### config.mk
export PLATFORM = ihp-sg13g2
export DESIGN_NAME = bi_mem_arbiter
export DESIGN_NICKNAME = d
export VERILOG_FILES = /design/src/rtl/bi_mem_arb_pkg.sv /design/src/rtl/bi_rr_arbiter.sv /design/src/rtl/bi_mem_arbiter.sv
export SDC_FILE = /design/constraint.sdc
export NUM_CORES = 1
export LEC_CHECK = 0
export BUFFER_PORTS_ARGS = -buffer_cell sg13g2_buf_4
export CORE_AREA = 18 18 173 99
export DETAILED_ROUTE_END_ITERATION = 10
export DIE_AREA = 0 0 191 117
export GPL_TIMING_DRIVEN = 0
export PLACE_DENSITY_LB_ADDON = 0.3
export SYNTH_ARGS = -nofsm -noshare
export SYNTH_HDL_FRONTEND = slang
export SYNTH_SLANG_ARGS = --single-unit
### constraint.sdc
create_clock -name clk_i -period 1.4 [get_ports clk_i]
set_input_delay 0.28 -clock clk_i [delete_from_list [all_inputs] [get_ports clk_i]]
set_output_delay 0.28 -clock clk_i [all_outputs]
set_load 0.05 [all_outputs]
### src/rtl/bi_mem_arb_pkg.sv
// -----------------------------------------------------------------------------
// bi_mem_arb_pkg
// Shared types and helpers for the BiMem round-robin arbiter.
//   arb_state_e : command-slot FSM state (IDLE = slot empty, CMD = slot loaded)
//   rr_pick_t   : result of a round-robin search (found flag + winner index)
//   rr_pick()   : first valid requester at or after ptr, modulo ports
// Optional feature macro used by the top level: BI_MEM_ARB_STATS_EN.
// -----------------------------------------------------------------------------
package bi_mem_arb_pkg;

  // Index width is fixed at the largest supported port count so that the
  // helper can be shared by every instance regardless of PORTS.
  localparam int unsigned RR_MAX_PORTS = 16;
  localparam int unsigned RR_IDX_W     = 4;

  typedef enum logic [0:0] {
    ST_IDLE = 1'b0,
    ST_CMD  = 1'b1
  } arb_state_e;

  typedef struct packed {
    logic                found;
    logic [RR_IDX_W-1:0] idx;
  } rr_pick_t;

  // Scan ptr, ptr+1, ... (mod ports) and return the first valid index.
  function automatic rr_pick_t rr_pick(
    input logic [RR_MAX_PORTS-1:0] valid,
    input logic [RR_IDX_W-1:0]     ptr,
    input int unsigned             ports
  );
    rr_pick_t    res;
    int unsigned cand;
    res = '0;
    for (int unsigned i = 0; i < RR_MAX_PORTS; i++) begin
      cand = (32'(ptr) + i) % ports;
      if (i < ports && !res.found && valid[cand[RR_IDX_W-1:0]]) begin
        res.found = 1'b1;
        res.idx   = cand[RR_IDX_W-1:0];
      end
    end
    return res;
  endfunction

endpackage

### src/rtl/bi_rr_arbiter.sv
// -----------------------------------------------------------------------------
// bi_rr_arbiter
// Generic round-robin arbiter with a grant-enable input.
//   clk_i, rst_ni : clock / asynchronous active-low reset
//   valid_i       : per-port request valid
//   grant_en_i    : a grant may be issued this cycle
//   grant_o       : one-hot grant (zero when disabled or nothing valid)
//   found_o       : some port is valid (independent of grant_en_i)
//   idx_o         : winning port index
// The pointer advances past the winner only on an actual grant.
// -----------------------------------------------------------------------------
module bi_rr_arbiter
  import bi_mem_arb_pkg::*;
#(
  parameter int PORTS = 4
) (
  input  logic                clk_i,
  input  logic                rst_ni,
  input  logic [PORTS-1:0]    valid_i,
  input  logic                grant_en_i,
  output logic [PORTS-1:0]    grant_o,
  output logic                found_o,
  output logic [RR_IDX_W-1:0] idx_o
);

  logic [RR_IDX_W-1:0] r_ptr;
  rr_pick_t            w_pick;
  logic                w_fire;

  assign w_pick  = rr_pick(16'(valid_i), r_ptr, PORTS);
  assign found_o = w_pick.found;
  assign idx_o   = w_pick.idx;
  assign w_fire  = grant_en_i & w_pick.found;

  for (genvar gi = 0; gi < PORTS; gi++) begin : g_grant
    assign grant_o[gi] = w_fire && (w_pick.idx == RR_IDX_W'(gi));
  end

  always_ff @(posedge clk_i or negedge rst_ni) begin
    if (!rst_ni) begin
      r_ptr <= '0;
    end else if (w_fire) begin
      r_ptr <= (w_pick.idx == RR_IDX_W'(PORTS - 1)) ? '0 : w_pick.idx + RR_IDX_W'(1);
    end
  end

endmodule

### src/rtl/bi_mem_arbiter.sv
// -----------------------------------------------------------------------------
// bi_mem_arbiter
// Shares one single-port BiMem between PORTS requesters (round robin).
//   clk_i, rst_ni            : clock / asynchronous active-low reset
//   reqValid_i / reqReady_o  : per-port request handshake (ready one-hot)
//   reqWrite_i, reqAddr_i,
//   reqWData_i               : per-port command fields (packed per port)
//   rspValid_o, rspData_o    : one-hot read strobe + shared read data
//   mem*_o / mem*_i          : BiMem command port, read data and hold
//   statConflict_o           : only with BI_MEM_ARB_STATS_EN; saturating
//                              count of contended slot-free cycles
// Memory outputs come straight from a command register; a new command is
// loaded whenever the slot is empty or the current one is being taken.
// PROFILE is carried only so integration can forward it to BiMem.
// -----------------------------------------------------------------------------
module bi_mem_arbiter
  import bi_mem_arb_pkg::*;
#(
  parameter int    PORTS   = 4,
  parameter int    WIDTH   = 16,
  parameter int    HEIGHT  = 16,
  parameter string PROFILE = "default",
  localparam int   AW      = $clog2(HEIGHT)
) (
  input  logic                   clk_i,
  input  logic                   rst_ni,
  input  logic [PORTS-1:0]       reqValid_i,
  output logic [PORTS-1:0]       reqReady_o,
  input  logic [PORTS-1:0]       reqWrite_i,
  input  logic [PORTS*AW-1:0]    reqAddr_i,
  input  logic [PORTS*WIDTH-1:0] reqWData_i,
  output logic [PORTS-1:0]       rspValid_o,
  output logic [WIDTH-1:0]       rspData_o,
  output logic                   memEnable_o,
  output logic                   memIsWrite_o,
  output logic [AW-1:0]          memAddr_o,
  output logic [WIDTH-1:0]       memWData_o,
  input  logic [WIDTH-1:0]       memRData_i,
  input  logic                   memHold_i
`ifdef BI_MEM_ARB_STATS_EN
  ,
  output logic [15:0]            statConflict_o
`endif
);

  arb_state_e          r_state;
  logic                r_cmd_write;
  logic [AW-1:0]       r_cmd_addr;
  logic [WIDTH-1:0]    r_cmd_wdata;
  logic [RR_IDX_W-1:0] r_cmd_port;
  logic                r_pend_valid;
  logic [RR_IDX_W-1:0] r_pend_port;

  logic                w_cmd_valid;
  logic                w_accepted;
  logic                w_slot_free;
  logic                w_grant_en;
  logic [PORTS-1:0]    w_grant;
  logic                w_found;
  logic                w_grant_any;
  logic [RR_IDX_W-1:0] w_idx;
  logic                w_sel_write;
  logic [AW-1:0]       w_sel_addr;
  logic [WIDTH-1:0]    w_sel_wdata;

  assign w_cmd_valid = (r_state == ST_CMD);
  assign w_accepted  = w_cmd_valid & ~memHold_i;
  assign w_slot_free = ~w_cmd_valid | w_accepted;
  // Reset is folded in so ready stays low while the block is held in reset.
  assign w_grant_en  = w_slot_free & rst_ni;
  assign w_grant_any = w_found & w_grant_en;

  bi_rr_arbiter #(
    .PORTS (PORTS)
  ) u_rr (
    .clk_i      (clk_i),
    .rst_ni     (rst_ni),
    .valid_i    (reqValid_i),
    .grant_en_i (w_grant_en),
    .grant_o    (w_grant),
    .found_o    (w_found),
    .idx_o      (w_idx)
  );

  // Select the winning port's fields with the one-hot grant.
  always_comb begin
    w_sel_write = 1'b0;
    w_sel_addr  = '0;
    w_sel_wdata = '0;
    for (int p = 0; p < PORTS; p++) begin
      if (w_grant[p]) begin
        w_sel_write = reqWrite_i[p];
        w_sel_addr  = reqAddr_i[p*AW +: AW];
        w_sel_wdata = reqWData_i[p*WIDTH +: WIDTH];
      end
    end
  end

  always_ff @(posedge clk_i or negedge rst_ni) begin
    if (!rst_ni) begin
      r_state      <= ST_IDLE;
      r_cmd_write  <= 1'b0;
      r_cmd_addr   <= '0;
      r_cmd_wdata  <= '0;
      r_cmd_port   <= '0;
      r_pend_valid <= 1'b0;
      r_pend_port  <= '0;
    end else begin
      // A read taken this cycle has its data on memRData_i next cycle.
      r_pend_valid <= w_accepted & ~r_cmd_write;
      r_pend_port  <= r_cmd_port;

      if (w_grant_any) begin
        r_cmd_write <= w_sel_write;
        r_cmd_addr  <= w_sel_addr;
        r_cmd_wdata <= w_sel_wdata;
        r_cmd_port  <= w_idx;
      end

      case (r_state)
        ST_IDLE: if (w_grant_any) r_state <= ST_CMD;
        ST_CMD:  if (w_accepted && !w_grant_any) r_state <= ST_IDLE;
        default: r_state <= ST_IDLE;
      endcase
    end
  end

  assign reqReady_o   = w_grant;
  assign memEnable_o  = w_cmd_valid;
  assign memIsWrite_o = r_cmd_write;
  assign memAddr_o    = r_cmd_addr;
  assign memWData_o   = r_cmd_wdata;
  assign rspData_o    = memRData_i;

  for (genvar gi = 0; gi < PORTS; gi++) begin : g_rsp
    assign rspValid_o[gi] = r_pend_valid && (r_pend_port == RR_IDX_W'(gi));
  end

`ifdef BI_MEM_ARB_STATS_EN
  logic [15:0] r_stat_conflict;
  logic        w_multi_valid;

  // x & (x-1) is non-zero exactly when two or more bits are set.
  assign w_multi_valid = |(reqValid_i & (reqValid_i - PORTS'(1)));

  always_ff @(posedge clk_i or negedge rst_ni) begin
    if (!rst_ni) begin
      r_stat_conflict <= '0;
    end else if (w_multi_valid && w_slot_free && r_stat_conflict != 16'hFFFF) begin
      r_stat_conflict <= r_stat_conflict + 16'd1;
    end
  end

  assign statConflict_o = r_stat_conflict;
`endif

endmodule

==> run summary, run 1 <==
## Timing
* Highest Clock Rate: 618 MHz
* Final Skew: 5.76 ps
* total negative setup slack: -2020 ps
* transition at the pin with the smallest max-transition slack: 274 ps
* ratio of final minimum period to clock period: 116%
* count of pins over their slew limit: 0
* headroom to the max-slew limit: 89.1%
* RSZ-0062 raised after global routing: yes
* count of endpoints failing setup in the final report: 21
* worst setup slack after layout: -218 ps
* total count of hold-check failures in the final report: 0
* number of max-fanout violations in the final report: 0
* post-layout min period: 1620 ps

## Worst hold path
* hold path start: r_cmd_port[1]
* end point of the most critical hold path: r_pend_port[1]
* worst hold-check path type: flop to flop
* depth of the worst hold-timing path: 0

## Cells and area
* commonest cells after routing, fill and taps aside: buf_4, buf_1, nand2_1, nor3_2, inv_1
* commonest non-fill, non-tap cell in the layout: buf_4
* fraction of layout cells with a size suffix above 1: 47.2%
* utilization after layout: 67.3%
* antenna fix cells: 0
* post-route cell area: 0.00825 sq mm
* Total Nets Final: 657
* Layout Area Growth over Synthesis: 75.3%

## Job
* number of maximum-capacitance constraint violations: 0

## Synthesis
* dominant combinational cell family by area after synthesis: simple AND/OR/NAND/NOR gates
* multiplexer fraction of the synthesized cell area: 0.424%
* Syn Area/Cell: 14.2 sq um
* warnings from Yosys: 1
* number of distinct library cells after synthesis: 30
* synthesized instance count: 331
* Synth Cell Area: 0.00471 sq mm
* xor and xnor fraction of the mapped netlist area: 0%
* complex-gate fraction of the synthesized area: 14.1%
* net count after synthesis: 438
* simple-gate share of the synthesized area: 36.9%
* number of storage elements in the synthesis netlist: 29
* sequential area share after synthesis: 30.2%

## Route
* vias per cell: 5.70
* First DRT Iteration DRCs: 253
* vias post-DR: 3163
* final routed wire length divided by cell count: 31.5 um
* # DRC: 0
* Pre-Repair DR Iteration Count: 4
* total wire length: 17500 um
* ANT nets after route: 0

## Setup path
* worst endpoint data arrival time: 1340 ps
* required time worst endpoint: 1120 ps
* crit start category: flop
* critical path class: flop to output pin
* r2r endpoint: memWData_o[3]
* critical path fanouts, max: 4
* Critical R2R Launch: u_rr.r_ptr[1]
* length in cells of the worst reg-to-reg path: 12
* critical path capture point type: output pin
* R2R setup slack: -180 ps

## Global routing
* antenna violations before repair: 0
* first-pass GRT wire length: 24500 um
* overall fraction of global-route tracks in use: 9.99%
* Metal2 track demand over resource in global routing: 21.5%
* vias in the first global route: 3238
* Metal3 Usage GRT: 18.7%
* maximum number of pins on one net before global-route repair: 9
* GR Metal4 Demand/Resource: 0%
* layer carrying the most global-route usage: Metal2
* overall overflow remaining after global route: 0

## Power and ir drop
* P per Cell Area: 596 mW/mm^2
* overall power consumption: 4.92 mW
* Worst VDD drop: 8.76 mV
* Static Leak: 347 nW

## CTS
* maximum buffer depth of the clock tree: 2
* master cell of the clock root buffer: buf_8
* CTS tree: built
* count of clock tree sinks: 29
* hold_buf cts: 0
* Worst-path clk slew: 30 ps
* Clock Latency Late Sink: 170 ps
* number of CTS-inserted buffers: 9
* level count of the clock H-tree: 3

## Placed design
* Port-buffer cells: 135
* total placed instance area: 0.00693 sq mm
* HPWL Detailed: 13600 um
* routability-driven placement congestion ratio: 0.554

## Floorplanning
* Horiz. Die Dim: 191 um
* number of rows in the core area: 21
* Die Y-Extent: 117 um
* ports placed on the boundary: 153
* starting utilization of the core area: 38.4%
* number of tap instances: 0
* area of the die: 0.0223 sq mm
* core box area: 0.0123 sq mm

## Status
* result of the run: complete, but fails checks
* failing checks: negative setup slack

==> power by group <==
group,switching (mW),internal (mW)
Clock,0.287,0.510
Combinational,1.24,1.32
Sequential,0.105,1.46
==> cells by family (layout without fill, tap and decap cells) <==
logic type             count (synthesis)  in the layout
DFF                                   29             29
buffers and inverters                 77            301
AOI/OAI and AO/OA                     67             67
and+or+nand+nor                      157            157
muxes                                  1              1
==> worst max-delay path by stage <==
stage                        startpoint            end  slack (ps)  cells after the start
final                     u_rr.r_ptr[1]  reqReady_o[1]        -220                     10
after detailed placement  reqValid_i[3]  reqReady_o[1]        -900                     11
after floorplan           reqValid_i[3]  reqReady_o[3]         -90                      7
after global routing      u_rr.r_ptr[1]  reqReady_o[1]        -290                     10
after CTS                 u_rr.r_ptr[0]  reqReady_o[1]        -190                     10
after global placement    reqValid_i[1]  reqReady_o[3]        -250                      8
==> state kept, by name, indices dropped and copies added, names as in the netlist <==
| register | count |
|---|---|
| memAddr_o | 4 |
| r_pend_valid | 1 |
| memWData_o | 16 |
| r_pend_port | 2 |
| r_cmd_port | 2 |
| memEnable_o | 1 |
| memIsWrite_o | 1 |
| u_rr.r_ptr | 2 |
==> metrics by stage <==
step / hold slack (ps) / setup slack, ps / instances
floorplan: 193 / -85.7 / 331
global placement: 198 / -250 / 466
detailed placement: 204 / -896 / 498
CTS: 213 / -193 / 545
global route: 219 / -289 / 555
finish: 209 / -218 / 555
==> worst max-delay path: stages, from the launching register on <==
cell and delay (ps):
dfrbpq_2 210, buf_2 90, mux2_2 180, o21ai_1 110
buf_2 120, buf_8 80, nor2_2 40, buf_8 80
buf_16 70, and3_1 90, buf_8 90
==> cells in the mapped netlist (all sizes together) <==
library cell / number / area share, %
a21oi: 22 / 4.2
and3: 4 / 1.1
a221oi: 6 / 1.9
dlygate4sd1: 1 / 0.31
nor2b: 2 / 0.39
nand3: 6 / 1.2
dfrbpq: 29 / 30
buf: 45 / 14
nand2: 42 / 6.6
nand2b: 2 / 0.39
a22oi: 6 / 1.4
nor2: 5 / 0.85
or3: 17 / 5.0
and2: 21 / 4.0
or4: 18 / 5.6
a21o: 4 / 1.1
nand3b: 1 / 0.27
mux2: 1 / 0.42
inv: 31 / 3.9
o21ai: 29 / 5.6
or2: 1 / 0.19
nor3: 38 / 11
==> layout make-up <==
cell class                 instances  area, sq um
buffer                            43          775
clock buffer                      13          241
clock inverter                     3         16.3
fill                             592         4020
inverter                          31          187
multi-input combinational        225         2510
sequential                        29         1420
timing repair buffer             211         3100
==> metal layers <==
metal	routed length, um	up-vias
Metal4	635	2
Metal1	-	1584
Metal5	24	-
Metal3	8750	128
Metal2	8070	1449
==> timing repair <==
| item | in CTS | in global routing |
|---|---|---|
| pin swaps | 13 | 24 |
| endpoints found under the setup margin | 29 | 26 |
| gates cloned | 0 | 0 |
| setup buffers | 33 | 13 |
| resized for setup | 72 | 44 |
No activity file was read; power rests on OpenSTA's default activity.
==> run 2, diff against run 1 <==
--- a/config.mk
+++ b/config.mk
@@ -5,10 +5,11 @@
 export SDC_FILE = /design/constraint.sdc
 export NUM_CORES = 1
 export LEC_CHECK = 0
+export ABC_AREA = 1
 export BUFFER_PORTS_ARGS = -buffer_cell sg13g2_buf_4
-export CORE_AREA = 18 18 173 99
+export CORE_AREA = 18 18 169 97
 export DETAILED_ROUTE_END_ITERATION = 10
-export DIE_AREA = 0 0 191 117
+export DIE_AREA = 0 0 187 115
 export GPL_TIMING_DRIVEN = 0
 export PLACE_DENSITY_LB_ADDON = 0.3
 export SYNTH_ARGS = -nofsm -noshare
==> constraint.sdc (replaced) <==
create_clock -name clk_i -period 1.62 [get_ports clk_i]
set_input_delay 0.324 -clock clk_i [delete_from_list [all_inputs] [get_ports clk_i]]
set_output_delay 0.324 -clock clk_i [all_outputs]
set_load 0.05 [all_outputs]
==> run summary, run 2 <==
## Setup path
* Worst Setup SP: u_rr.r_ptr[0]
* critical path class: flop to output pin
* length in cells of the worst reg-to-reg path: 19, +7
* r2r endpoint: memWData_o[15]
* end of the critical path: reqReady_o[3]
* required time worst endpoint: 1300 ps, +180 ps
* critical path capture point type: output pin
* worst endpoint data arrival time: 1700 ps, +360 ps
* Critical R2R Launch: u_rr.r_ptr[0]
* crit start category: flop
* R2R setup slack: -300 ps, -120 ps
* critical path fanouts, max: 8, +4

## Placed design
* HPWL Detailed: 12600 um, -7.0%
* routability-driven placement congestion ratio: 0.585, +5.6%
* total placed instance area: 0.00660 sq mm, -4.9%
* Post-Place Worst Slack: -750 ps, +146 ps
* placed instance count: 550, +10%
* Port-buffer cells: 136, +0.74%

## Timing
* number of max-fanout violations in the final report: 0, unchanged
* post-layout min period: 2020 ps
* RSZ-0062 raised after global routing: yes
* Final Skew: 4.66 ps, -1.10 ps
* Highest Clock Rate: 495 MHz
* headroom to the max-slew limit: 89.0%, -0.093 points
* worst setup slack after layout: -400 ps, -182 ps
* ratio of final minimum period to clock period: 125%
* count of endpoints failing setup in the final report: 28, +33%
* count of pins over their slew limit: 0, unchanged
* total count of hold-check failures in the final report: 0, unchanged
* transition at the pin with the smallest max-transition slack: 276 ps, +2.32 ps

## Synthesis
* Syn Area/Cell: 11.4 sq um, -20%
* dominant cell type by area after synthesis: dfrbpq_1
* post-synth top area share: 32.0%, +1.8 points
* top cells by instance count after synthesis: inv_1, nor3_1, nor2_1
* warnings from Yosys: 1, unchanged
* sequential area share after synthesis: 32.0%, +1.8 points
* Main synth FF type: dfrbpq_1
* synthesized instance count: 390, +18%
* number of distinct library cells after synthesis: 24, -20%
* most frequently used cell type in the post-synthesis netlist: inv_1
* Synth Cell Area: 0.00445 sq mm, -5.6%
* number of storage elements in the synthesis netlist: 29, unchanged
* most area-consuming cells after synthesis: dfrbpq_1, nor3_1, inv_1
* net count after synthesis: 497, +13%

## Cells and area
* non-filler cells in the finished layout: 615, +11%
* antenna fix cells: 0, unchanged
* post-route cell area: 0.00848 sq mm, +2.7%
* number of flip-flops under the largest register name: 16, unchanged
* commonest non-fill, non-tap cell in the layout: buf_4
* fraction of layout cells with a size suffix above 1: 50.1%, +2.9 points
* utilization after layout: 74.4%, +7.1 points
* commonest cells after routing, fill and taps aside: buf_4, inv_1, buf_1, nand2_1, nor3_2
* Layout Area Growth over Synthesis: 90.7%
* Total Nets Final: 721, +9.7%

## CTS
* number of CTS-inserted buffers: 9, unchanged
* maximum buffer depth of the clock tree: 2, unchanged
* master cell of the clock root buffer: buf_8
* Clock Latency Late Sink: 170 ps, about the same
* Worst-path clk slew: 20 ps, about the same
* count of clock tree sinks: 29, unchanged
* CTS tree: built
* level count of the clock H-tree: 3, unchanged

## Route
* vias per cell: 5.48, -3.9%
* ANT nets after route: 0, unchanged
* First DRT Iteration DRCs: 261, +3.2%
* final routed wire length divided by cell count: 30.0 um, -4.8%
* # DRC: 0, unchanged
* Pre-Repair DR Iteration Count: 4, unchanged
* vias post-DR: 3369, +6.5%
* total wire length: 18400 um, +5.5%

## Global routing
* overall fraction of global-route tracks in use: 10.3%, +0.34 points
* overall overflow remaining after global route: 0, unchanged
* maximum number of pins on one net before global-route repair: 9, unchanged
* antenna violations before repair: 0, unchanged
* vias in the first global route: 3264, +0.80%
* first-pass GRT wire length: 23800 um, -3.0%

## Floorplanning
* core box area: 0.0114 sq mm, -7.1%
* number of rows in the core area: 20, -4.8%
* ports placed on the boundary: 153, unchanged
* Horiz. Die Dim: 187 um, -2.1%
* Die Y-Extent: 115 um, -1.7%
* area of the die: 0.0215 sq mm, -3.8%
* starting utilization of the core area: 39.0%, +0.65 points
* number of tap instances: 0, unchanged

## Worst hold path
* depth of the worst hold-timing path: 0, unchanged
* worst hold-check path type: flop to flop

## Status
* result of the run: complete, but fails checks
* failing checks: negative setup slack

## Power and ir drop
* Static Leak: 287 nW, -17%
* P per Cell Area: 921 mW/mm^2, +54%
* Worst VDD drop: 13.1 mV, +50%
* overall power consumption: 7.80 mW, +59%

## Job
* number of maximum-capacitance constraint violations: 0, unchanged

==> run 2: cell type report <==
cell class,instances,area (sq um)
Multi-Input combinational cell,244,2540
Inverter,80,452
Clock inverter,3,16.3
Buffer,34,552
Clock buffer,9,212
Timing Repair Buffer,216,3280
Fill cell,478,2920
Sequential cell,29,1420
==> run 2: cells by family (layout without fill, tap and decap cells) <==
| kind of cell | count (synthesis) | after routing | synth area share [%] |
|---|---|---|---|
| DFF | 29 | 29 | 32.0 |
| xor gates and xnor gates | 2 | 2 | 0.653 |
| buffers and inverters | 117 | 342 | 19.8 |
| AOI/OAI and AO/OA | 8 | 8 | 1.84 |
| and+or+nand+nor | 234 | 234 | 45.8 |
==> run 2: worst max-delay path: stages, from the launching register on <==
cell and delay, ps:
dfrbpq_2 200, inv_2 40, buf_4 100, nand2_1 60, nand2_1 140, nand2_2 90, nand2_2 70, o21ai_1 170
buf_1 130, nand2_2 70, buf_4 90, buf_8 70, buf_8 90, nor2_2 80, buf_8 110
==> run 2: layer usage <==
layer	vias up	wire, um	global-route usage, %
Metal5	-	1	0
Metal2	1578	8550	22.9
Metal1	1644	-	-
Metal4	2	790	0.0435
Metal3	145	9090	18.9
==> run 2: worst min path at each step <==
stage                           to           from  slack, ps
floorplan           r_pend_port[0]  r_cmd_port[0]        190
global placement    r_pend_port[1]  r_cmd_port[1]        200
detailed placement  r_pend_port[1]  r_cmd_port[1]        200
CTS                 r_pend_port[1]  r_cmd_port[1]        200
global route        r_pend_port[1]  r_cmd_port[1]        210
finish              r_pend_port[1]  r_cmd_port[1]        200
==> run 2: power by group <==
group,internal [mW],switching (mW)
registers,1.46,0.142
logic,2.78,2.76
clock network,0.413,0.252
total,4.65,3.15
==> run 2: what timing repair did <==
item / in CTS / in global routing
pin swaps: 20 / 29
setup buffers: 35 / 31
resized for setup: 111 / 83
hold buffers: 0 / 0
setup endpoints to repair: 29 / 28
==> run 2: per-stage QoR <==
step                hold WS, ps  TNS, ps
floorplan                   193        0
global placement            197     -451
detailed placement          196   -13820
CTS                         203    -1960
global route                211    -9160
finish                      205    -5780
==> run 3, diff against run 2 <==
==> constraint.sdc (replaced) <==
create_clock -name clk_i -period 2.08 [get_ports clk_i]
set_input_delay 0.416 -clock clk_i [delete_from_list [all_inputs] [get_ports clk_i]]
set_output_delay 0.416 -clock clk_i [all_outputs]
set_load 0.05 [all_outputs]
==> run summary, run 3 (synthesis gave the netlist of run 2 again) <==
## Status
* result of the run: complete, but fails checks
* failing checks: negative setup slack

## Power and ir drop
* Worst VDD drop: 15.6 mV, +19%
* P per Cell Area: 662 mW/mm^2, -28%
* Static Leak: 311 nW, +8.2%

## Setup path
* critical path class: input port to output pin
* Worst path top cell family by delay: buffers and inverters
* required time worst endpoint: 1660 ps, +360 ps
* Worst path slowest cell: nand2_2
* Critical R2R Launch: u_rr.r_ptr[0]
* crit start category: input port
* R2R setup slack: -30 ps, +270 ps
* number of buffer and inverter instances along the worst setup path: 7, unchanged
* critical path fanouts, max: 8, unchanged
* critical path capture point type: output pin
* chain of cells forming the critical path: buf_4, nand2_1, nand2_2, buf_1, buf_1, buf_1, nand2_1, nand2_2, nor2_2, o21ai_1, nand2_2, buf_2, buf_4, nor2_2, buf_8
* r2r endpoint: memAddr_o[1]
* length in cells of the worst reg-to-reg path: 20, +1
* worst endpoint data arrival time: 1770 ps, +70 ps
* largest stage delay on the critical path: 160 ps, -40 ps

## Route
* Pre-Repair DR Iteration Count: 4, unchanged
* ANT nets after route: 0, unchanged
* final routed wire length divided by cell count: 26.5 um, -12%
* # DRC: 0, unchanged
* vias per cell: 5.14, -6.1%
* total wire length: 16000 um, -13%
* vias post-DR: 3117, -7.5%
* First DRT Iteration DRCs: 139, -47%

## Global routing
* overall fraction of global-route tracks in use: 9.53%, -0.80 points
* layer carrying the most global-route usage: Metal2
* first-pass GRT wire length: 22300 um, -6.2%
* maximum number of pins on one net before global-route repair: 9, unchanged
* GR Metal4 Demand/Resource: 0.174%, +0.13 points
* antenna violations before repair: 0, unchanged
* Metal2 track demand over resource in global routing: 19.2%, -3.7 points
* overall overflow remaining after global route: 0, unchanged
* vias in the first global route: 3257, -0.21%
* Metal3 Usage GRT: 18.7%, -0.11 points

## Cells and area
* Total Nets Final: 712, -1.2%
* Layout Area Growth over Synthesis: 70.2%
* commonest cells after routing, fill and taps aside: buf_4, inv_1, buf_1, nor3_1, nor2_1
* commonest non-fill, non-tap cell in the layout: buf_4
* Seq. cell area: 0.00142 sq mm, unchanged
* fraction of layout cells with a size suffix above 1: 37.8%, -12 points
* post-route cell area: 0.00757 sq mm, -11%
* antenna fix cells: 0, unchanged
* Filler Cells Inserted: 596, +25%
* number of flip-flops under the largest register name: 16, unchanged
* utilization after layout: 66.4%, -8.0 points
* combined area of the multi-input logic cells: 0.00223 sq mm, -12%

## Timing
* worst setup slack after layout: -108 ps, +292 ps
* headroom to the max-slew limit: 90.4%, +1.4 points
* total count of hold-check failures in the final report: 0, unchanged
* RSZ-0062 raised after global routing: yes
* ratio of final minimum period to clock period: 105%
* count of endpoints failing setup in the final report: 4, -86%
* post-layout min period: 2190 ps
* number of max-fanout violations in the final report: 0, unchanged
* Highest Clock Rate: 457 MHz
* transition at the pin with the smallest max-transition slack: 242 ps, -34.4 ps
* count of pins over their slew limit: 0, unchanged
* Final Skew: 2.62 ps, -2.04 ps

## Worst hold path
* hold path start: r_cmd_port[1]
* end point of the most critical hold path: r_pend_port[1]
* worst hold-check path type: flop to flop
* depth of the worst hold-timing path: 0, unchanged

## Job
* number of maximum-capacitance constraint violations: 0, unchanged

## CTS
* number of CTS-inserted buffers: 9, unchanged
* hold_buf cts: 0, unchanged
* level count of the clock H-tree: 3, unchanged
* CTS tree: built
* Worst-path clk slew: 20 ps, about the same
* master cell of the clock root buffer: buf_8
* count of clock tree sinks: 29, unchanged
* maximum buffer depth of the clock tree: 2, unchanged
* Clock Latency Late Sink: 170 ps, about the same

## Placed design
* Port-buffer cells: 136, unchanged
* Post-Place Worst Slack: -700 ps, +50.6 ps
* HPWL Detailed: 12500 um, -1.0%
* total placed instance area: 0.00659 sq mm, about the same
* routability-driven placement congestion ratio: 0.598, +2.4%

## Floorplanning
* ports placed on the boundary: 153, unchanged
* area of the die: 0.0215 sq mm, unchanged
* Die Y-Extent: 115 um, unchanged
* Horiz. Die Dim: 187 um, unchanged
* core box area: 0.0114 sq mm, unchanged
* number of rows in the core area: 20, unchanged
* starting utilization of the core area: 39.0%, unchanged
* number of tap instances: 0, unchanged

## run 3: metrics by stage
step	hold WS, ps	cells	power, mW	setup TNS, ps
6_report	207	606	5.01	-214
5_1_grt	214	606	5.27	-1450
4_1_cts	205	579	4.49	0
3_5_place_dp	199	550	3.76	-9050
3_3_place_gp	198	526	3.58	0
2_1_floorplan	193	390	2.80	0
## run 3: how the worst max path moves through the flow
| stage | slack (ps) | cells past startpoint | end | start |
|---|---|---|---|---|
| 4_1_cts | 8 | 18 | reqReady_o[0] | u_rr.r_ptr[0] |
| 3_5_place_dp | -700 | 13 | reqReady_o[3] | rst_ni |
| 6_report | -110 | 15 | reqReady_o[3] | reqValid_i[2] |
| 5_1_grt | -200 | 18 | reqReady_o[0] | u_rr.r_ptr[0] |
| 3_3_place_gp | 90 | 12 | reqReady_o[3] | reqValid_i[0] |
| 2_1_floorplan | 200 | 10 | reqReady_o[3] | reqValid_i[3] |
## run 3: final cells by class
cell class	instances	area share, %
Timing Repair Buffer	207	37.0
Multi-Input combinational cell	244	29.4
Sequential cell	29	18.8
Buffer	34	5.90
Inverter	80	5.85
Clock buffer	9	2.81
Clock inverter	3	0.216
## run 3: power by group
group	total, mW	switching, mW	internal, mW
registers	1.24	0.105	1.14
logic	3.27	1.80	1.47
clock network	0.497	0.176	0.321
## run 3: repair_timing
item / in CTS / in global routing
setup buffers: 19 / 37
gates resized for setup: 32 / 45
pin swaps: 5 / 13
endpoints found under the setup margin: 24 / 22
## run 3: worst register-to-register path: stages, from the launching register on
cell and delay [ps]:
dfrbpq_2 210, inv_4 40, buf_8 80, nand2_1 60, nand2_2 80, buf_1 80, buf_1 70, buf_1 70
nand2_1 60, nand2_2 80, nor2_2 50, o21ai_1 110, buf_1 100, nand3_1 50, buf_2 90, buf_1 110
buf_2 110, buf_1 220, nor3_1 90, nor2_1 100, nand3_1 120
## run 3: per-layer routing
metal / vias to the layer above / wire length (um)
Metal5: - / 2
Metal2: 1388 / 7060
Metal4: 2 / 523
Metal3: 104 / 8460
Metal1: 1623 / -
